### config.mk
export PLATFORM = ihp-sg13g2
export DESIGN_NAME = btn_debounce_flat
export DESIGN_NICKNAME = d
export VERILOG_FILES = /design/src/rtl/btn_pkg.sv /design/src/rtl/btn_debounce_if.sv /design/src/rtl/btn_debounce_ch.sv /design/src/rtl/btn_debounce.sv /design/src/flat_wrapper.sv
export SDC_FILE = /design/constraint.sdc
export NUM_CORES = 1
export LEC_CHECK = 0
export CAP_MARGIN = 20
export CORE_ASPECT_RATIO = 1.5
export CORE_UTILIZATION = 55
export DETAILED_ROUTE_END_ITERATION = 16
export DONT_BUFFER_PORTS = 1
export GPL_TIMING_DRIVEN = 0
export PLACE_DENSITY = 0.71
export SLEW_MARGIN = 10
export SYNTH_ARGS = -nofsm -noshare
export SYNTH_HDL_FRONTEND = slang
export SYNTH_SLANG_ARGS = --single-unit
### constraint.sdc
create_clock -name clk -period 1.52 [get_ports clk]
set_input_delay 0.152 -clock clk [delete_from_list [all_inputs] [get_ports clk]]
set_output_delay 0.152 -clock clk [all_outputs]
set_load 0.05 [all_outputs]
### src/rtl/btn_pkg.sv
// Shared types and defaults for the push-button debounce front end.
package btn_pkg;

  typedef enum logic [1:0] {
    IDLE,
    PRESS_WAIT,
    HELD,
    RELEASE_WAIT
  } btn_state_t;

  // Defaults assume a 100 MHz system clock.
  localparam int unsigned DEF_DB_CYCLES     = 1_000_000;
  localparam int unsigned DEF_REPEAT_DELAY  = 50_000_000;
  localparam int unsigned DEF_REPEAT_PERIOD = 10_000_000;

  function automatic int unsigned cnt_width(input int unsigned n);
    return (n < 2) ? 1 : $clog2(n);
  endfunction

endpackage

### src/rtl/btn_debounce_if.sv
// Button bundle between the board pins and the debounce block.
interface btn_debounce_if #(
  parameter int unsigned NUM_BTN = 5
);
  logic [NUM_BTN-1:0] btn_raw;
  logic [NUM_BTN-1:0] btn_level;
  logic [NUM_BTN-1:0] btn_press;
  logic [NUM_BTN-1:0] btn_release;

  modport master (output btn_raw, input btn_level, btn_press, btn_release);
  modport slave  (input btn_raw, output btn_level, btn_press, btn_release);
endinterface

### src/rtl/btn_debounce_ch.sv
// One button channel: 2-FF synchroniser, debounce FSM and, when BTN_REPEAT_EN
// is defined, an auto-repeat counter that re-pulses press while the button is held.
module btn_debounce_ch
  import btn_pkg::*;
#(
  parameter int unsigned DB_CYCLES     = DEF_DB_CYCLES,
  parameter int unsigned REPEAT_DELAY  = DEF_REPEAT_DELAY,
  parameter int unsigned REPEAT_PERIOD = DEF_REPEAT_PERIOD
) (
  input  logic clk,
  input  logic rst_n,
  input  logic raw_i,
  output logic level_o,
  output logic press_o,
  output logic release_o
);

  if (DB_CYCLES < 2) begin : g_bad_db
    $error("DB_CYCLES must be at least 2");
  end
  if (REPEAT_DELAY < 1 || REPEAT_PERIOD < 1) begin : g_bad_repeat
    $error("REPEAT_DELAY and REPEAT_PERIOD must be at least 1");
  end

  localparam int unsigned     CW     = cnt_width(DB_CYCLES);
  localparam logic [CW-1:0]   DB_MAX = CW'(DB_CYCLES - 1);

  logic [1:0]    sync_q;
  logic          sync;
  btn_state_t    state_q, state_d;
  logic [CW-1:0] cnt_q, cnt_d;
  logic          press_q, press_d;
  logic          release_q, release_d;
  logic          level_q, level_d;
  logic          accept_press;
  logic          rep_pulse;

  assign sync = sync_q[1];

  // NOTE: every variable driven here gets a default first, so no path leaves
  // it unassigned and no latch is inferred.
  always_comb begin
    state_d      = state_q;
    cnt_d        = cnt_q;
    accept_press = 1'b0;
    release_d    = 1'b0;
    case (state_q)
      IDLE: begin
        if (sync) begin
          state_d = PRESS_WAIT;
          cnt_d   = '0;
        end
      end
      PRESS_WAIT: begin
        if (!sync) begin
          state_d = IDLE;
        end else if (cnt_q == DB_MAX) begin
          state_d      = HELD;
          accept_press = 1'b1;
        end else begin
          cnt_d = cnt_q + CW'(1);
        end
      end
      HELD: begin
        if (!sync) begin
          state_d = RELEASE_WAIT;
          cnt_d   = '0;
        end
      end
      RELEASE_WAIT: begin
        if (sync) begin
          state_d = HELD;
        end else if (cnt_q == DB_MAX) begin
          state_d   = IDLE;
          release_d = 1'b1;
        end else begin
          cnt_d = cnt_q + CW'(1);
        end
      end
      default: state_d = IDLE;
    endcase
  end

  assign press_d = accept_press | rep_pulse;
  assign level_d = (state_d == HELD) || (state_d == RELEASE_WAIT);

  // NOTE: sequential state uses non-blocking assignments so every register
  // samples its pre-edge inputs regardless of statement order.
  always_ff @(posedge clk) begin
    if (!rst_n) begin
      sync_q    <= '0;
      state_q   <= IDLE;
      cnt_q     <= '0;
      press_q   <= 1'b0;
      release_q <= 1'b0;
      level_q   <= 1'b0;
    end else begin
      sync_q    <= {sync_q[0], raw_i};
      state_q   <= state_d;
      cnt_q     <= cnt_d;
      press_q   <= press_d;
      release_q <= release_d;
      level_q   <= level_d;
    end
  end

`ifdef BTN_REPEAT_EN
  localparam int unsigned    REP_N      = (REPEAT_DELAY > REPEAT_PERIOD) ? REPEAT_DELAY
                                                                        : REPEAT_PERIOD;
  localparam int unsigned    RCW        = cnt_width(REP_N);
  localparam logic [RCW-1:0] DELAY_MAX  = RCW'(REPEAT_DELAY - 1);
  localparam logic [RCW-1:0] PERIOD_MAX = RCW'(REPEAT_PERIOD - 1);

  logic [RCW-1:0] rep_q, rep_d;
  logic           rep_arm_q, rep_arm_d;

  // rep_arm_q selects the period once the first (longer) delay has elapsed.
  always_comb begin
    rep_d     = rep_q;
    rep_arm_d = rep_arm_q;
    rep_pulse = 1'b0;
    if (state_q == HELD && sync) begin
      if (rep_q == (rep_arm_q ? PERIOD_MAX : DELAY_MAX)) begin
        rep_pulse = 1'b1;
        rep_d     = '0;
        rep_arm_d = 1'b1;
      end else begin
        rep_d = rep_q + RCW'(1);
      end
    end else if (state_d == IDLE) begin
      rep_d     = '0;
      rep_arm_d = 1'b0;
    end
  end

  always_ff @(posedge clk) begin
    if (!rst_n) begin
      rep_q     <= '0;
      rep_arm_q <= 1'b0;
    end else begin
      rep_q     <= rep_d;
      rep_arm_q <= rep_arm_d;
    end
  end
`else
  assign rep_pulse = 1'b0;
`endif

  assign level_o   = level_q;
  assign press_o   = press_q;
  assign release_o = release_q;

endmodule

### src/rtl/btn_debounce.sv
// Debounce/edge-detect front end for NUM_BTN independent push-buttons.
// Define BTN_REPEAT_EN to add auto-repeat press pulses while a button is held.
module btn_debounce
  import btn_pkg::*;
#(
  parameter int unsigned NUM_BTN       = 5,
  parameter int unsigned DB_CYCLES     = DEF_DB_CYCLES,
  parameter int unsigned REPEAT_DELAY  = DEF_REPEAT_DELAY,
  parameter int unsigned REPEAT_PERIOD = DEF_REPEAT_PERIOD
) (
  input  logic           clk,
  input  logic           rst_n,
  btn_debounce_if.slave  btn
);

  logic [NUM_BTN-1:0] level_w;
  logic [NUM_BTN-1:0] press_w;
  logic [NUM_BTN-1:0] release_w;

  for (genvar i = 0; i < NUM_BTN; i++) begin : g_ch
    btn_debounce_ch #(
      .DB_CYCLES    (DB_CYCLES),
      .REPEAT_DELAY (REPEAT_DELAY),
      .REPEAT_PERIOD(REPEAT_PERIOD)
    ) u_ch (
      .clk      (clk),
      .rst_n    (rst_n),
      .raw_i    (btn.btn_raw[i]),
      .level_o  (level_w[i]),
      .press_o  (press_w[i]),
      .release_o(release_w[i])
    );
  end

  assign btn.btn_level   = level_w;
  assign btn.btn_press   = press_w;
  assign btn.btn_release = release_w;

endmodule

### src/flat_wrapper.sv
// flat-port wrapper written by rule: the top's interface ports become plain ports
module btn_debounce_flat import btn_pkg::*;
#(
  parameter int unsigned NUM_BTN       = 5,
  parameter int unsigned DB_CYCLES     = DEF_DB_CYCLES,
  parameter int unsigned REPEAT_DELAY  = DEF_REPEAT_DELAY,
  parameter int unsigned REPEAT_PERIOD = DEF_REPEAT_PERIOD
)
  (clk, rst_n, btn_btn_raw, btn_btn_level, btn_btn_press, btn_btn_release);
  btn_debounce_if #(.NUM_BTN(NUM_BTN)) btn_i ();
  input  logic clk;
  input  logic rst_n;
  input wire logic [$bits(btn_i.btn_raw)-1:0] btn_btn_raw;
  output wire logic [$bits(btn_i.btn_level)-1:0] btn_btn_level;
  output wire logic [$bits(btn_i.btn_press)-1:0] btn_btn_press;
  output wire logic [$bits(btn_i.btn_release)-1:0] btn_btn_release;
  assign btn_i.btn_raw = btn_btn_raw;
  assign btn_btn_level = btn_i.btn_level;
  assign btn_btn_press = btn_i.btn_press;
  assign btn_btn_release = btn_i.btn_release;
  btn_debounce #(.NUM_BTN(NUM_BTN), .DB_CYCLES(DB_CYCLES), .REPEAT_DELAY(REPEAT_DELAY), .REPEAT_PERIOD(REPEAT_PERIOD)) u_core (.clk(clk), .rst_n(rst_n), .btn(btn_i));
endmodule
Word level (Yosys, flattened, before mapping)
Index checks and enable logic that the tools add are counted.

operators by class
  add/subtract/negate cells = 5
  multipliers = 0
  divide/modulo/power cells = 0
  $lt $le $gt $ge = 0
  equality and inequality tests = 50
  shifts and indexed selects = 0
  mux-type cells = 70
  bitwise operators = 6
  reductions and logical operators = 25

operators with widths
  operator                                                          number
  20-bit 2-to-1 mux                                                 25
  20-bit one-hot mux with 4 select lines                            5
  20-bit by 1-bit adder with 20-bit output (second input constant)  5
  20-bit == test (second input constant)                            5
  2-bit 2-to-1 mux                                                  30
  2-bit == test (second input constant)                             20
  2-bit != test (second input constant)                             20
  2-bit one-hot mux with 4 select lines                             5
  4-bit AND reduction                                               5
  3-bit AND reduction                                               5
  3-bit OR reduction                                                5
  2-bit by 1-bit == test with 1-bit output (second input constant)  5
  2-bit logical NOT                                                 5
  1-bit inverter                                                    6
  1-bit logical OR                                                  5
  1-bit 2-to-1 mux                                                  5

storage, ports and cells
  register bits = 135
  latch bits = 0
  RAM bits = 0
  memory bits (read-only) = 0
  bits of input ports = 7
  output and inout port bits = 15
  logic and storage cells = 186
  memories = 0

Logic depth before layout (Yosys ltp)
  depth after elaboration = 6
  mapped depth = 8
  mapped depth without buffers = 5

Hierarchy
A second synthesis with hierarchy kept.

unflattened totals
  cell total of the unflattened synthesis = 735
  area, all modules = 12310.7 um^2

modules (own cells, without submodules)
  module           instances  cells each  area each (um^2)  seq. area each (um^2)
  btn_debounce_ch  5          147         2462.1            1273.7

Worst setup path after synthesis
No wires, ideal clock.

  kind = register to register
  start = reg u_core.g_ch[3].u_ch.cnt_q[6]
  end = reg u_core.g_ch[3].u_ch.cnt_q[16]
  library setup time = 131 ps
  arrival = 1041 ps
  required time = 1389 ps
  setup slack = 348 ps
  stages on the path, launching flop included = 7
  path buffers = 1
  period minus slack after synthesis = 1172 ps
  path through = dfrbpq_1 > or4_1 > nor4_2 > and4_1 > buf_8 > nor3_1 > nor3_1

between the ends
  cells in the longest elaborated chain, start to end = 4
  elaborated cells between the ends (all ways) = 6
  classes of those cells = 1 x add/sub; 1 x eq/ne; 4 x mux

RTL lines
  item                                                                        line                                          RTL
  start: declaration                                                          btn_debounce_ch.sv:31                         logic [CW-1:0] cnt_q, cnt_d;
  start signal: assignment                                                    btn_debounce_ch.sv:100                        cnt_q <= cnt_d;
  20-bit by 1-bit adder with 20-bit output or 20-bit == test (tied branches)  n/a
  20-bit 2-to-1 mux (*)                                                       btn_debounce_ch.sv:57, btn_debounce_ch.sv:73
  20-bit 2-to-1 mux, on equally long branches                                 btn_debounce_ch.sv:71, btn_debounce_ch.sv:55
  20-bit one-hot mux with 4 select lines (*)                                  btn_debounce_ch.sv:47                         case (state_q)

Mark *: on every way between the ends. The rest lies on a longest branch, timed or not. The select of a mux whose other input is x is not followed.
A chain may end at the register's enable or synchronous reset.

Final worst setup path
  start = reg u_core.g_ch[2].u_ch.sync_q[1]
  end = reg u_core.g_ch[2].u_ch.cnt_q[17]

between the ends
  cells in the longest elaborated chain, start to end = 2
  elaborated cells between the ends (all ways) = 5
  classes of those cells = 4 x eq/ne; 1 x reduce/logical

RTL lines
  item                                      line                    RTL
  start: declaration                        btn_debounce_ch.sv:28   logic [1:0] sync_q;
  start signal: assignment                  btn_debounce_ch.sv:98   sync_q <= {sync_q[0], raw_i};
  2-bit != test (no source line)            n/a
  4-bit AND reduction (no source line) (*)  n/a
  end signal: assignment                    btn_debounce_ch.sv:100
  end: declaration                          btn_debounce_ch.sv:31

Mark *: on every way between the ends. The rest lies on a longest branch, timed or not.

==> results.json <==
{
  "post_synth_num_cell_types": 33,
  "path_class": "flip-flop to flip-flop",
  "fp.dieH_um": 219,
  "cts_buffer_depth": 3,
  "die_area_mm2": 0.0346,
  "hold_violations": 0,
  "min_path_type": "input port to flip-flop",
  "vias_per_cell": 5.79,
  "rr_endpoint": "u_core.g_ch[2].u_ch.cnt_q[17]",
  "final_cells": 971,
  "synthToLayoutAreaGrowth_pct": 22.3,
  "synth_xor_area_share_pct": 6.29,
  "peakVddDrop_v": 0.00911,
  "drc": 0,
  "synth.largest_area_cell": "dfrbpq_1",
  "yosysWarningCount": 1,
  "status": "finished, violations left",
  "leakage_nw": 522,
  "fin_crit_ps": 1470,
  "antenna-diode-count": 0,
  "cts_sinks": 130,
  "crit_start": "u_core.g_ch[2].u_ch.sync_q[1]",
  "reg2regPathDepth": 7,
  "ys_top_cells_by_area": "dfrbpq_1 51%, nor2_1 5.1%, xor2_1 3.4%",
  "synth_comb_area_leader": "simple AND/OR/NAND/NOR gates",
  "place_congestion": 0.458,
  "synth.top_cell.area_share_pct": 51.1,
  "synthMuxAreaShare_pct": 2.18,
  "avgSynthCellArea_um2": 16.5,
  "syn-cell-area_mm2": 0.0125,
  "relSlewSlack_pct": 83.1,
  "worst_slew_pin_slew_ps": 423,
  "clkTransAtPathRegs_ps": 20,
  "grt_max_degree": 17,
  "ios": 22,
  "slew_violations": 0,
  "dr_total_vias": 5622,
  "nWellTaps": 0,
  "ys_seq_area_share_pct": 51.1,
  "setup_tns_ps": 0,
  "routed_wl_um": 20200,
  "dp_hpwl_um": 14800,
  "endpoint_kind": "flip-flop",
  "cp.required_ps": 1760,
  "initial_utilization_pct": 56.1,
  "fillers": 1051,
  "worstHoldStart": "rst_n",
  "grt_pass1_vias": 5480,
  "drt_iter0_markers": 283,
  "design_area_mm2": 0.0152,
  "synth-simple-area-share_pct": 28.0,
  "antenna_found_initial": 0,
  "drv_fanout": 1,
  "critPathArrivalTime_ps": 1710,
  "layout-drive-gt1-share_pct": 9.47,
  "io_buffers": 0,
  "finClkSkew_ps": 7.36,
  "cts_made_buffers": 49,
  "grtUsageTotal_pct": 8.16,
  "wl_per_cell_um": 20.8,
  "r2r_start": "u_core.g_ch[2].u_ch.sync_q[1]",
  "min_period_over_period_pct": 96.8,
  "dp_cells": 909,
  "synth_compound_area_share_pct": 6.86,
  "setup_viol": 0,
  "cp_max_fo": 8,
  "clock_latency_ps": 360,
  "clock.fmax_mhz": 680,
  "netlist_instances": 757,
  "dpl-instance-area_mm2": 0.0136,
  "hold_path_end": "u_core.g_ch[4].u_ch.cnt_q[2]",
  "num_rows": 48,
  "dieWidth_um": 158,
  "ctsHtreeMaxLevel": 5,
  "violations": "max-fanout violations",
  "grt-ovfl-total": 0,
  "maxCapViolCount": 0,
  "synth_seq_cells": 130,
  "startpoint_type": "flip-flop",
  "root_buffer": "buf_8",
  "power.density_mw_per_mm2": 601,
  "grt_pass1_wl_um": 33600,
  "ant_nets": 0,
  "cts_tree": "built",
  "core_mm2": 0.0222,
  "hold-path-cell-count": 3,
  "ff2ff_setup_slack_ps": 50,
  "grt_setup_unrepaired": "yes",
  "synth-main-ff-cell": "dfrbpq_1",
  "drt_pre_antenna_iters": 5,
  "final_nets": 978
}
## state kept, by name, indices dropped and copies added (netlist names)
signal,flops
u_core.g_ch.u_ch.release_o,5
u_core.g_ch.u_ch.press_o,5
u_core.g_ch.u_ch.level_o,3
u_core.g_ch.u_ch.sync_q,10
u_core.g_ch.u_ch.state_q,7
u_core.g_ch.u_ch.cnt_q,100
## per-stage QoR
step | utilization, % | hold slack (ps) | setup slack [ps] | total power [mW]
3_5_place_dp | 61.1 | 245 | -105 | 4.85
4_1_cts | 68.3 | 205 | 5.87 | 9.21
6_report | 68.6 | 222 | 48.5 | 9.16
5_1_grt | 68.6 | 224 | -15.4 | 9.41
3_3_place_gp | 60.3 | 246 | 92.8 | 4.84
2_1_floorplan | - | 243 | 348 | 4.80
## power breakdown
part | total, mW | switching, mW | internal, mW
combinational | 0.170 | 0.126 | 0.0440
sequential | 4.67 | 0.00831 | 4.66
clock | 4.33 | 1.21 | 3.11
## worst max-delay path: stages (launching register included)
cell,delay [ps]
dfrbpq_1,240
xor2_1,230
nand4_1,200
buf_4,130
buf_1,160
nor4_1,220
xnor2_1,140
nor2_1,50
## layout make-up
cell class                 count  area, µm²  area share [%]
inverter                      33        180            1.18
buffer                        60        504            3.31
clock buffer                  49       1500            9.87
sequential                   130       6370            41.8
tie                          130        943            6.19
multi-input combinational    533       5420            35.6
clock inverter                 2       10.9          0.0714
timing repair buffer          34        312            2.05
## what timing repair did
| action | 4_1_cts | 5_1_grt |
|---|---|---|
| pin swaps | 1 | 5 |
| hold buffers | 5 | 0 |
| setup buffers | 1 | 5 |
| gates resized for setup | 2 | 9 |
| hold endpoints to repair | 5 | 0 |
| endpoints found under the setup margin | 12 | 26 |
## layer usage
layer	global-route usage (%)	wire [µm]
Metal5	0	4
Metal4	0.242	790
Metal3	11.1	7730
Metal2	22.3	11700
## how the worst max path moves through the flow
| stage | endpoint | slack, ps | cells past startpoint |
|---|---|---|---|
| after floorplan | u_core.g_ch[3].u_ch.cnt_q[16] | 350 | 6 |
| after global placement | u_core.g_ch[1].u_ch.cnt_q[2] | 90 | 6 |
| after detailed placement | u_core.g_ch[3].u_ch.cnt_q[13] | -110 | 9 |
| after CTS | u_core.g_ch[3].u_ch.cnt_q[1] | 6 | 10 |
| after global routing | u_core.g_ch[2].u_ch.cnt_q[19] | -20 | 7 |
| final | u_core.g_ch[2].u_ch.cnt_q[17] | 50 | 7 |
## logic make-up after synthesis
kind of cell           Yosys count
flip-flops                     130
AND/OR/NAND/NOR                373
AO/OA/AOI/OAI                   91
buffers and inverters           93
XOR/XNOR                        54
other                            1
multiplexers                    15
## layout by cell type (no fill, tap or decap)
cell,count
nand2b_1,22
nand2b_2,2
or3_1,15
nand4_1,34
nor4_1,20
buf_16,16
and2_1,24
a221oi_1,2
xnor2_1,25
a22oi_1,1
nor4_2,6
buf_2,24
nor2b_1,9
o21ai_1,41
or4_1,6
nor2_1,87
buf_4,4
and3_1,9
buf_8,34
nor3_2,5
a21oi_2,1
buf_1,60
a21o_1,3
or2_1,1
nor3_1,29
xor2_1,29
nand3b_1,3
nand2_1,52
and4_1,5
a21oi_1,43
tiehi,130
mux2_1,15
dfrbpq_1,130
dlygate4sd3_1,5
inv_1,35
nand3_1,44
## synthesized netlist by cell type (all sizes together) (24+ instances only)
| master | n |
|---|---|
| a21oi | 44 |
| o21ai | 41 |
| nand4 | 34 |
| nand2 | 52 |
| nand3 | 44 |
| buf | 60 |
| nor4 | 26 |
| nor2 | 87 |
| xnor2 | 25 |
| nor3 | 34 |
| xor2 | 29 |
| and2 | 24 |
| inv | 33 |
| nand2b | 24 |
| dfrbpq | 130 |
No activity file was read; power rests on OpenSTA's default activity.
